===== src/rtl/pipelined_adder_if.sv =====
// rtl/pipelined_adder_if.sv - operand/result handshake bundle for pipelined_adder; ovf present with ADDER_OVF_EN
interface pipelined_adder_if #(
  parameter int WIDTH = 8
);
  logic             in_valid;
  logic             in_ready;
  logic [WIDTH-1:0] a;
  logic [WIDTH-1:0] b;
  logic             cin;
  logic             out_valid;
  logic             out_ready;
  logic [WIDTH-1:0] sum;
  logic             cout;
`ifdef ADDER_OVF_EN
  logic             ovf;
`endif

  modport slave (
    input  in_valid, a, b, cin, out_ready,
    output in_ready, out_valid, sum, cout
`ifdef ADDER_OVF_EN
    , ovf
`endif
  );

  modport master (
    output in_valid, a, b, cin, out_ready,
    input  in_ready, out_valid, sum, cout
`ifdef ADDER_OVF_EN
    , ovf
`endif
  );
endinterface


===== src/rtl/pipelined_adder.sv =====
// rtl/pipelined_adder.sv - pipelined ripple-carry adder, one chunk per stage; ADDER_OVF_EN adds signed overflow
module pipelined_adder #(
  parameter int WIDTH  = 8,
  parameter int STAGES = 2
) (
  input  logic             clk,
  input  logic             rst_n,
  pipelined_adder_if.slave bus
);
  localparam int CHUNK = WIDTH / STAGES;
  localparam int LAST  = STAGES - 1;

  logic             valid_q [STAGES];
  logic             valid_d [STAGES];
  logic [WIDTH-1:0] opa_q   [STAGES];
  logic [WIDTH-1:0] opa_d   [STAGES];
  logic [WIDTH-1:0] opb_q   [STAGES];
  logic [WIDTH-1:0] opb_d   [STAGES];
  logic [WIDTH-1:0] sum_q   [STAGES];
  logic [WIDTH-1:0] sum_d   [STAGES];
  logic             carry_q [STAGES];
  logic             carry_d [STAGES];

  logic             stg_valid [STAGES];
  logic [WIDTH-1:0] stg_a     [STAGES];
  logic [WIDTH-1:0] stg_b     [STAGES];
  logic [WIDTH-1:0] stg_sum   [STAGES];
  logic             stg_cin   [STAGES];
  logic [CHUNK:0]   chunk_res [STAGES];
  logic             adv;

  assign adv           = !valid_q[LAST] || bus.out_ready;
  assign bus.in_ready  = adv;
  assign bus.out_valid = valid_q[LAST];
  assign bus.sum       = sum_q[LAST];
  assign bus.cout      = carry_q[LAST];

  // Stage k sees the registers of stage k-1; stage 0 sees the input port.
  always_comb begin
    stg_valid[0] = bus.in_valid;
    stg_a[0]     = bus.a;
    stg_b[0]     = bus.b;
    stg_cin[0]   = bus.cin;
    stg_sum[0]   = '0;
    for (int s = 1; s < STAGES; s++) begin
      stg_valid[s] = valid_q[s-1];
      stg_a[s]     = opa_q[s-1];
      stg_b[s]     = opb_q[s-1];
      stg_cin[s]   = carry_q[s-1];
      stg_sum[s]   = sum_q[s-1];
    end
    for (int s = 0; s < STAGES; s++) begin
      chunk_res[s] = {1'b0, stg_a[s][s*CHUNK +: CHUNK]}
                   + {1'b0, stg_b[s][s*CHUNK +: CHUNK]}
                   + {{CHUNK{1'b0}}, stg_cin[s]};
    end
  end

  // Data registers load only behind a valid operation so bubbles never disturb the visible result.
  always_comb begin
    for (int s = 0; s < STAGES; s++) begin
      valid_d[s] = valid_q[s];
      opa_d[s]   = opa_q[s];
      opb_d[s]   = opb_q[s];
      sum_d[s]   = sum_q[s];
      carry_d[s] = carry_q[s];
    end
    if (adv) begin
      for (int s = 0; s < STAGES; s++) begin
        valid_d[s] = stg_valid[s];
        if (stg_valid[s]) begin
          opa_d[s]                   = stg_a[s];
          opb_d[s]                   = stg_b[s];
          sum_d[s]                   = stg_sum[s];
          sum_d[s][s*CHUNK +: CHUNK] = chunk_res[s][CHUNK-1:0];
          carry_d[s]                 = chunk_res[s][CHUNK];
        end
      end
    end
  end

  always_ff @(posedge clk or negedge rst_n) begin
    if (!rst_n) begin
      for (int s = 0; s < STAGES; s++) begin
        valid_q[s] <= 1'b0;
        opa_q[s]   <= '0;
        opb_q[s]   <= '0;
        sum_q[s]   <= '0;
        carry_q[s] <= 1'b0;
      end
    end else begin
      for (int s = 0; s < STAGES; s++) begin
        valid_q[s] <= valid_d[s];
        opa_q[s]   <= opa_d[s];
        opb_q[s]   <= opb_d[s];
        sum_q[s]   <= sum_d[s];
        carry_q[s] <= carry_d[s];
      end
    end
  end

`ifdef ADDER_OVF_EN
  logic ovf_q;
  logic ovf_d;
  logic msb_cin;

  // Carry into the MSB recovered from the MSB sum bit: s = a ^ b ^ c.
  always_comb begin
    msb_cin = stg_a[LAST][WIDTH-1] ^ stg_b[LAST][WIDTH-1] ^ chunk_res[LAST][CHUNK-1];
    ovf_d   = ovf_q;
    if (adv && stg_valid[LAST]) begin
      ovf_d = msb_cin ^ chunk_res[LAST][CHUNK];
    end
  end

  always_ff @(posedge clk or negedge rst_n) begin
    if (!rst_n) begin
      ovf_q <= 1'b0;
    end else begin
      ovf_q <= ovf_d;
    end
  end

  assign bus.ovf = ovf_q;
`endif
endmodule


===== src/flat_wrapper.sv =====
// flat-port wrapper written by rule: the top's interface ports become plain ports
module pipelined_adder_flat 
#(
  parameter int WIDTH  = 8,
  parameter int STAGES = 2
)
  (clk, rst_n, bus_in_valid, bus_a, bus_b, bus_cin, bus_out_ready, bus_in_ready, bus_out_valid, bus_sum, bus_cout);
  pipelined_adder_if #(.WIDTH(WIDTH)) bus_i ();
  input  logic clk;
  input  logic rst_n;
  input wire logic [$bits(bus_i.in_valid)-1:0] bus_in_valid;
  input wire logic [$bits(bus_i.a)-1:0] bus_a;
  input wire logic [$bits(bus_i.b)-1:0] bus_b;
  input wire logic [$bits(bus_i.cin)-1:0] bus_cin;
  input wire logic [$bits(bus_i.out_ready)-1:0] bus_out_ready;
  output wire logic [$bits(bus_i.in_ready)-1:0] bus_in_ready;
  output wire logic [$bits(bus_i.out_valid)-1:0] bus_out_valid;
  output wire logic [$bits(bus_i.sum)-1:0] bus_sum;
  output wire logic [$bits(bus_i.cout)-1:0] bus_cout;
  assign bus_i.in_valid = bus_in_valid;
  assign bus_i.a = bus_a;
  assign bus_i.b = bus_b;
  assign bus_i.cin = bus_cin;
  assign bus_i.out_ready = bus_out_ready;
  assign bus_in_ready = bus_i.in_ready;
  assign bus_out_valid = bus_i.out_valid;
  assign bus_sum = bus_i.sum;
  assign bus_cout = bus_i.cout;
  pipelined_adder #(.WIDTH(WIDTH), .STAGES(STAGES)) u_core (.clk(clk), .rst_n(rst_n), .bus(bus_i));
endmodule

===== config.mk =====
export PLATFORM = asap7
export DESIGN_NAME = pipelined_adder_flat
export DESIGN_NICKNAME = d
export VERILOG_FILES = /design/src/rtl/pipelined_adder_if.sv /design/src/rtl/pipelined_adder.sv /design/src/flat_wrapper.sv
export SDC_FILE = /design/constraint.sdc
export NUM_CORES = 1
export LEC_CHECK = 0
export ABC_AREA = 1
export BUFFER_PORTS_ARGS = -buffer_cell BUFx3_ASAP7_75t_R
export CORE_ASPECT_RATIO = 1.2
export CORE_UTILIZATION = 54
export CORNER = WC
export CTS_CLUSTER_DIAMETER = 15
export CTS_CLUSTER_SIZE = 12
export DETAILED_ROUTE_END_ITERATION = 6
export PLACE_DENSITY = 0.81
export SLEW_MARGIN = 40
export SYNTH_ARGS = -nofsm -noshare
export SYNTH_HDL_FRONTEND = slang
export SYNTH_SLANG_ARGS = --single-unit

===== constraint.sdc =====
# times in ps, capacitances in fF
create_clock -name clk -period 480 [get_ports clk]
set_clock_uncertainty 5 [all_clocks]
set_input_delay 96 -clock clk [delete_from_list [all_inputs] [get_ports clk]]
set_output_delay 96 -clock clk [all_outputs]
set_load 2 [all_outputs]

==> results of run 1 <==
[cells in the mapped netlist, drive strengths merged]
cell and instances:
AOI211 1, AOI21 3, OAI21 6, AO21 23, TIEHI 1, DFFASRHQN 24
XNOR2 1, NAND2 7, NOR2 19, XOR2 4, FA 4, AND2 1
INV 27, BUF 3, OAI22 3, AND3 4, OA211 1
[how the worst max path moves through the flow]
| stage | startpoint | to | slack [ps] | cells after the start |
|---|---|---|---|---|
| final | u_core.bus.out_valid | bus_in_ready | 91 | 3 |
| after global routing | u_core.carry_q[1] | u_core.bus.sum[6] | 72 | 7 |
| after CTS | u_core.carry_q[1] | u_core.bus.sum[6] | 89 | 7 |
| after detailed placement | u_core.carry_q[1] | u_core.bus.sum[6] | 90 | 7 |
| after global placement | u_core.carry_q[1] | u_core.bus.sum[6] | 101 | 7 |
| after floorplan | u_core.carry_q[1] | u_core.bus.sum[6] | 110 | 7 |
[stage by stage]
stage,util,cells,cell area [sq um],total power (W),setup WS (ps)
after global routing,0.719,233,24.1,0.000154,72.1
final,0.719,233,24.1,0.000147,90.9
after floorplan,-,155,20.3,0.000113,110
after detailed placement,0.713,230,23.9,0.000132,90.2
after global placement,0.713,230,23.9,0.000130,101
after CTS,0.719,233,24.1,0.000149,88.6
[area by class of cell]
cell class	count	area, sq um	share of cell area
tie cells	24	1.05	0.0435
repair buffers	32	2.80	0.116
well taps	46	1.34	0.0556
inverters	27	1.34	0.0556
multi-input cells	77	8.27	0.343
clock buffers	3	0.219	0.00907
flip-flops and latches	24	9.10	0.377
[cell usage in the layout (no fill, tap or decap), drive strengths merged]
master / count
AND2: 1
AND3: 4
AO21: 23
AOI21: 3
AOI211: 1
BUF: 35
DFFASRHQN: 24
FA: 4
INV: 27
NAND2: 7
NOR2: 19
OA211: 1
OAI21: 6
OAI22: 3
TIEHI: 24
XNOR2: 1
XOR2: 4
[logic make-up after synthesis]
| kind of cell | count (synthesis) | synth area share |
|---|---|---|
| xor gates and xnor gates | 5 | 0.0417 |
| AOI/OAI and AO/OA | 37 | 0.198 |
| and+or+nand+nor | 31 | 0.147 |
| buffers and inverters | 30 | 0.0955 |
| other | 1 | 0.00227 |
| adders and majority gates | 4 | 0.0424 |
| DFF | 24 | 0.473 |
[per-layer routing]
metal  vias up  global-route usage  part of all wire  routed length (um)
M7           -                   0                 0                   0
M6           0                   0                 0                   0
M5           0              0.0431             0.075                  23
M4          20              0.0152             0.082                  25
M3          67               0.136              0.51                 155
M2         649               0.136              0.33                 101
M1         489                   -                 -                   -
[registers in the layout, indices dropped and copies added, names as in the netlist]
name                  cells
u_core.bus.cout           1
u_core.bus.out_valid      1
u_core.bus.sum            8
u_core.carry_q            1
u_core.opa_q              4
u_core.opb_q              4
u_core.stg_sum            4
u_core.stg_valid          1
[power breakdown]
part | total (W) | switching, W | internal [W]
Sequential | 0.0000644 | 0.00000731 | 0.0000570
Combinational | 0.0000651 | 0.0000329 | 0.0000320
Clock | 0.0000178 | 0.0000127 | 0.00000508
Total | 0.000147 | 0.0000529 | 0.0000941
==> impl_metrics.json, run 1 <==
{
  "outcome": "finished, final reports clean",
  "r2r-start": "u_core.carry_q[1]",
  "via_per_inst": 5.26,
  "finalHoldViolCount": 0,
  "clock_latency_ps": 71,
  "grt_usage": 0.0670,
  "dieArea_sq_um": 63.6,
  "die_h_um": 8.54,
  "netlist.area_leader.share": 0.473,
  "ir_worst_vdd_mv": 3.68,
  "crit_chain": "NOR2x2 > INVx5 > BUFx3",
  "hpwlAfterDp_um": 261,
  "clkTransAtPathRegs_ps": 58,
  "period_needed_ps": 389,
  "antenna_cells": 0,
  "routed_wl_um": 306,
  "rows": 23,
  "drv_slew": 0,
  "p_leak_nw": 204,
  "avgRoutedWirePerCell_um": 1.31,
  "num_vias": 1225,
  "required_ps": 379,
  "cts_hold_buf": 0,
  "grt_max_degree": 25,
  "drc": 0,
  "holdWs_ps": 17.3,
  "dr.pass1.iters": 2,
  "boundaryPins": 32,
  "drive_gt1_frac": 0.267,
  "r2r_end": "u_core.bus.sum[6]",
  "drtIter0Drc": 20,
  "cp-start-kind": "register",
  "overflow": 0,
  "crit_slowest_cell": "DFFASRHQNx1",
  "cts_sinks": 24,
  "clock_path_buffers": 2,
  "avgSynthCellArea_sq_um": 0.146,
  "place_congestion": 0.479,
  "finalCritPeriodShare": 0.811,
  "cts-root-buf": "BUFx2",
  "rr_worst_depth": 7,
  "critPathCaptureType": "output port",
  "cap_violations": 0,
  "worst-path-buf-inv": 2,
  "nets": 214,
  "fill_cells": 194,
  "initial_utilization": 0.574,
  "htree_levels": 1,
  "yosys_warnings": 1,
  "fin_setup_tns_ps": 0,
  "syn_to_final_growth_pct": 25.3,
  "tightest_slew_ps": 114,
  "rsz0062_at_grt": "false",
  "fmax_mhz": 2570,
  "antenna_left": 0,
  "crit_family": "flip-flops",
  "fp.coreArea_sq_um": 33.5,
  "fp.dieW_um": 7.45,
  "relSlewSlack": 0.643,
  "synth-seq-area-share": 0.473,
  "synth-seq-cells": 24,
  "numCtsBuffers": 3,
  "cts_tree": "done",
  "netlist_area_sq_um": 19.2,
  "cts.repair.resized": 0,
  "arrival_ps": 288,
  "grt_pass1_wl_um": 534,
  "crit_path_max_incr_delay_ps": 126,
  "grt_pass1_vias": 1238,
  "postCtsSetupBuffers": 0,
  "path_max_fanout": 9,
  "hold_path.class": "in2async",
  "ys_top_cells_by_area": "DFFASRHQNx1 (47%), AO21x1 (9.5%), NOR2x1 (8.2%)",
  "io_buffers": 31,
  "setup_violations": 0,
  "synth_cell_types": 25,
  "yosysTopAreaCell": "DFFASRHQNx1",
  "power_density_mw_per_mm2": 6110,
  "synthCells": 132,
  "crit_type": "reg2out",
  "rrSetupSlack_ps": 91
}
No activity file was read; power rests on OpenSTA's default activity.
==> inputs of run 2 (changes only) <==
==> constraint.sdc (replaced) <==
# times in ps, capacitances in fF
create_clock -name clk -period 373 [get_ports clk]
set_clock_uncertainty 5 [all_clocks]
set_input_delay 74.6 -clock clk [delete_from_list [all_inputs] [get_ports clk]]
set_output_delay 74.6 -clock clk [all_outputs]
set_load 2 [all_outputs]
==> impl_metrics.json, run 2 (synthesis results as in run 1) <==
{
  "outcome": "finished, final reports clean",
  "cts-root-buf": "BUFx2",
  "io_buffers": 31,
  "dieArea_sq_um": 63.6,
  "crit_path_max_incr_delay_ps": 104,
  "hold_depth": 2,
  "tightest_slew_ps": 112,
  "fmax_mhz": 2750,
  "ir_worst_vdd_mv": 5.61,
  "finalHoldViolCount": 0,
  "drive_gt1_frac": 0.301,
  "placed_area_sq_um": 24.1,
  "p_sw_w": 0.0000698,
  "arrival_ps": 400,
  "die_h_um": 8.54,
  "finalCritPeriodShare": 0.974,
  "cp.depth": 8,
  "cts_tree": "done",
  "largest_reg_flops": 8,
  "switching_share": 0.349,
  "clkTransAtPathRegs_ps": 60,
  "drtIter0Drc": 33,
  "path_max_fanout": 2,
  "setup_violations": 0,
  "routed_wl_um": 301,
  "critPathCaptureType": "register",
  "rows": 23,
  "final_area_sq_um": 24.7,
  "crit_slowest_cell": "DFFASRHQNx1",
  "register_area_sq_um": 9.10,
  "boundaryPins": 32,
  "clock_latency_ps": 71,
  "power.share.sequential": 0.413,
  "via_per_inst": 5.21,
  "syn_to_final_growth_pct": 28.6,
  "drv_slew": 0,
  "layout_common_cells": "BUFx3 (31), DFFASRHQNx1 (24), TIEHIx1 (24)",
  "fp.coreArea_sq_um": 33.5,
  "rr_worst_depth": 8,
  "nets": 219,
  "grt_pass1_vias": 1248,
  "grt_pass1_wl_um": 519,
  "cp_common_cell": "NOR2x1",
  "dr.pass1.iters": 3,
  "worst_slack_ps": 9.62,
  "crit_type": "reg2reg",
  "hold_path.class": "in2reg",
  "layout_commonest_cell": "BUFx3",
  "required_ps": 410,
  "crit_family": "flip-flops",
  "worst-path-buf-inv": 2,
  "power.share.clock": 0.153,
  "antenna_left": 0,
  "multiInputGateArea_sq_um": 8.27,
  "initial_utilization": 0.574,
  "rsz0062_at_grt": "true",
  "grt_usage": 0.0635,
  "p_leak_nw": 214,
  "fill_cells": 178,
  "htree_levels": 1,
  "dpl.cell_count": 232,
  "place_ws_ps": 13.1,
  "p_comb_frac": 0.433,
  "place_congestion": 0.489,
  "relSlewSlack": 0.649,
  "fin_setup_tns_ps": 0,
  "hpwlAfterDp_um": 252,
  "fin_cells": 239,
  "antenna_cells": 0,
  "crit_chain": "INVx1 > FAx1 > BUFx2 > NOR2x1 > NOR2x1 > AOI21x1 > XOR2x2 > OAI21x1",
  "power_density_mw_per_mm2": 8090,
  "overflow": 0,
  "cts_sinks": 24,
  "grt_max_degree": 25,
  "cap_violations": 0,
  "power.internal_w": 0.000130,
  "numCtsBuffers": 3,
  "num_vias": 1245,
  "fp.dieW_um": 7.45,
  "avgRoutedWirePerCell_um": 1.26,
  "period_needed_ps": 363,
  "cp-start-kind": "register",
  "clock_path_buffers": 2,
  "drc": 0
}
## run 2: cell count changes in the layout (fill, tap and decap cells not counted), sizes merged
cell | previous run | this run
BUF | 35 | 41
## run 2: power groups by stage
stage / Clock, W / Combinational (W) / Sequential, W
after global routing: 0.0000325 / 0.0000918 / 0.0000839
after floorplan: 0 / 0.0000615 / 0.0000834
after global placement: 0 / 0.0000847 / 0.0000842
after detailed placement: 0 / 0.0000862 / 0.0000846
after CTS: 0.0000309 / 0.0000866 / 0.0000829
final: 0.0000306 / 0.0000868 / 0.0000827
## run 2: final cells by class
class                   instances  area share
tie cells                      24      0.0424
inverters                      27      0.0554
repair buffers                 37       0.130
flip-flops and latches         24       0.368
multi-input cells              77       0.334
clock buffers                   4      0.0159
well taps                      46      0.0542
## run 2: final timing paths
check	start	endpoint	slack, ps
worst max-delay path	u_core.carry_q[1]	u_core.bus.sum[7]	10
worst min-delay path	bus_a[7]	u_core.opa_q[15]	16
worst max register to register	u_core.carry_q[1]	u_core.bus.sum[7]	10
worst min register to register	u_core.bus.sum[6]	u_core.bus.sum[6]	77
max in group asynchronous	rst_n	u_core.bus.sum[0]	307
min in group asynchronous	rst_n	u_core.bus.sum[7]	19
## run 2: timing repair
item,in CTS,in global routing
setup endpoints to repair,0,4
endpoints found under the hold margin,24,0
setup buffers,0,2
hold buffers,1,0
gates resized for setup,0,2
## run 2: through the flow
step / utilization / total power [W] / hold WS [ps]
after floorplan: - / 0.000145 / 41.4
after global placement: 0.719 / 0.000169 / 78.0
after detailed placement: 0.719 / 0.000171 / 78.6
after CTS: 0.733 / 0.000200 / 15.2
after global routing: 0.738 / 0.000208 / 10.5
final: 0.738 / 0.000200 / 15.8
## run 2: routing by layer
layer	GRT usage	wire length, um	up-vias
M1	-	-	500
M2	0.133	104	659
M3	0.130	152	67
M4	0.0145	20	19
M5	0.0342	23	0
M6	0	0	0
M7	0	0	-
==> inputs of run 3 (changes only) <==
--- a/config.mk
+++ b/config.mk
@@ -14,6 +14,7 @@
 export CTS_CLUSTER_SIZE = 12
 export DETAILED_ROUTE_END_ITERATION = 6
 export PLACE_DENSITY = 0.81
+export RECOVER_POWER = 25
 export SLEW_MARGIN = 40
 export SYNTH_ARGS = -nofsm -noshare
 export SYNTH_HDL_FRONTEND = slang
==> impl_metrics.json, run 3 (synthesis results as in run 1) <==
{
  "htree_levels": 1,
  "rsz0062_at_grt": "true",
  "utilization": 0.737,
  "crit_type": "reg2reg",
  "outcome": "finished, final reports clean",
  "clock_latency_ps": 71,
  "cts_tree": "done",
  "min_from": "bus_a[7]",
  "routed_wl_um": 301,
  "dr_wl_m4_um": 20,
  "critPathCaptureType": "register",
  "num_vias": 1245,
  "finalHoldViolCount": 0,
  "dr.pass1.iters": 3,
  "relSlewSlack": 0.493,
  "antenna_left": 0,
  "r2r-start": "u_core.carry_q[1]",
  "fill_cells": 179,
  "drtIter0Drc": 33,
  "boundaryPins": 32,
  "fin_cells": 239,
  "grt_max_degree": 25,
  "numCtsBuffers": 3,
  "hpwlAfterDp_um": 252,
  "required_ps": 410,
  "dpl.cell_count": 232,
  "die_h_um": 8.54,
  "overflow": 0,
  "hold_path.class": "in2reg",
  "setup_violations": 0,
  "rrSetupSlack_ps": 10,
  "syn_to_final_growth_pct": 28.5,
  "routed-wl-m3_um": 152,
  "r2r_end": "u_core.bus.sum[7]",
  "crit_slowest_cell": "DFFASRHQNx1",
  "largest_reg_flops": 8,
  "drc": 0,
  "layout_common_cells": "BUFx3 (30), DFFASRHQNx1 (24), TIEHIx1 (24)",
  "period_needed_ps": 363,
  "ir_worst_vdd_mv": 5.61,
  "grt_pass1_wl_um": 519,
  "initial_utilization": 0.574,
  "fmax_mhz": 2750,
  "wl_m2_um": 104,
  "antenna_cells": 0,
  "path_max_fanout": 2,
  "place_congestion": 0.489,
  "tightest_slew_ps": 162,
  "clkTransAtPathRegs_ps": 60,
  "p_leak_nw": 214,
  "avgRoutedWirePerCell_um": 1.26,
  "cts_sinks": 24,
  "rows": 23,
  "io_buffers": 31,
  "crit_chain": "INVx1 > FAx1 > BUFx2 > NOR2x1 > NOR2x1 > AOI21x1 > XOR2x2 > OAI21x1",
  "power_density_mw_per_mm2": 8090,
  "drive_gt1_frac": 0.301,
  "finalCritPeriodShare": 0.974,
  "arrival_ps": 400,
  "clock_path_buffers": 2,
  "hold_depth": 2,
  "dieArea_sq_um": 63.6,
  "cp_common_cell": "NOR2x1",
  "hold_end": "u_core.opa_q[15]",
  "fp.dieW_um": 7.45,
  "nets": 219,
  "layout_commonest_cell": "BUFx3",
  "rr_worst_depth": 8,
  "cp-start-kind": "register",
  "drv_slew": 0,
  "power_w": 0.000200,
  "via_per_inst": 5.21,
  "crit_path_max_incr_delay_ps": 104,
  "cts-root-buf": "BUFx2",
  "fp.coreArea_sq_um": 33.5,
  "grt_usage": 0.0635,
  "cap_violations": 0,
  "grt_pass1_vias": 1248
}
run 3: critical path: cells and delay by family, from the launching register on:
family / cells / cell delay [ps]
AOI/OAI and AO/OA: 2 / 39
xor gates and xnor gates: 1 / 43
adders and majority gates: 1 / 34
buffers and inverters: 2 / 70
DFF: 1 / 104
and+or+nand+nor: 2 / 37
run 3: layer usage:
layer,up-vias,share of wire,track usage
M1,500,-,-
M2,659,0.35,0.133
M3,67,0.50,0.130
M4,19,0.066,0.0145
M5,0,0.076,0.0342
M6,0,0,0
M7,-,0,0
run 3: repair_timing:
item,4_1_cts,5_1_grt
hold buffers,1,0
gates resized for setup,0,2
hold endpoints to repair,24,0
setup buffers,0,2
setup endpoints to repair,0,4
run 3: final cells by class:
type	instances	area, sq um	area share
clock buffers	4	0.394	0.0159
inverters	27	1.37	0.0554
multi-input cells	77	8.27	0.334
flip-flops and latches	24	9.10	0.368
well taps	46	1.34	0.0542
tie cells	24	1.05	0.0425
repair buffers	37	3.21	0.130
run 3: power breakdown:
part           internal, W  total (W)  leakage (nW)  switching [W]
Combinational    0.0000431  0.0000867           152      0.0000434
Sequential       0.0000734  0.0000828          55.8     0.00000932
Clock            0.0000136  0.0000306          6.13      0.0000171
Total             0.000130   0.000200           214      0.0000698
run 3: worst max-delay path by stage:
stage                               from                end  cells past startpoint
floorplan              u_core.carry_q[1]  u_core.bus.sum[6]                      7
global placement        u_core.opb_q[12]  u_core.bus.sum[7]                      8
detailed placement      u_core.opb_q[12]  u_core.bus.sum[7]                      8
CTS                 u_core.bus.out_valid       bus_in_ready                      3
global route           u_core.carry_q[1]  u_core.bus.sum[7]                      8
finish                 u_core.carry_q[1]  u_core.bus.sum[7]                      8
run 3: metrics by stage:
stage | TNS, ps | instance area, sq um | hold slack, ps | setup slack, ps
floorplan | 0 | 20.3 | 41.4 | 2.87
global placement | 0 | 24.1 | 78.0 | 15.0
detailed placement | 0 | 24.1 | 78.6 | 13.1
CTS | 0 | 24.6 | 15.2 | 1.60
global route | -1.13 | 24.7 | 10.5 | -1.13
finish | 0 | 24.7 | 15.8 | 9.62
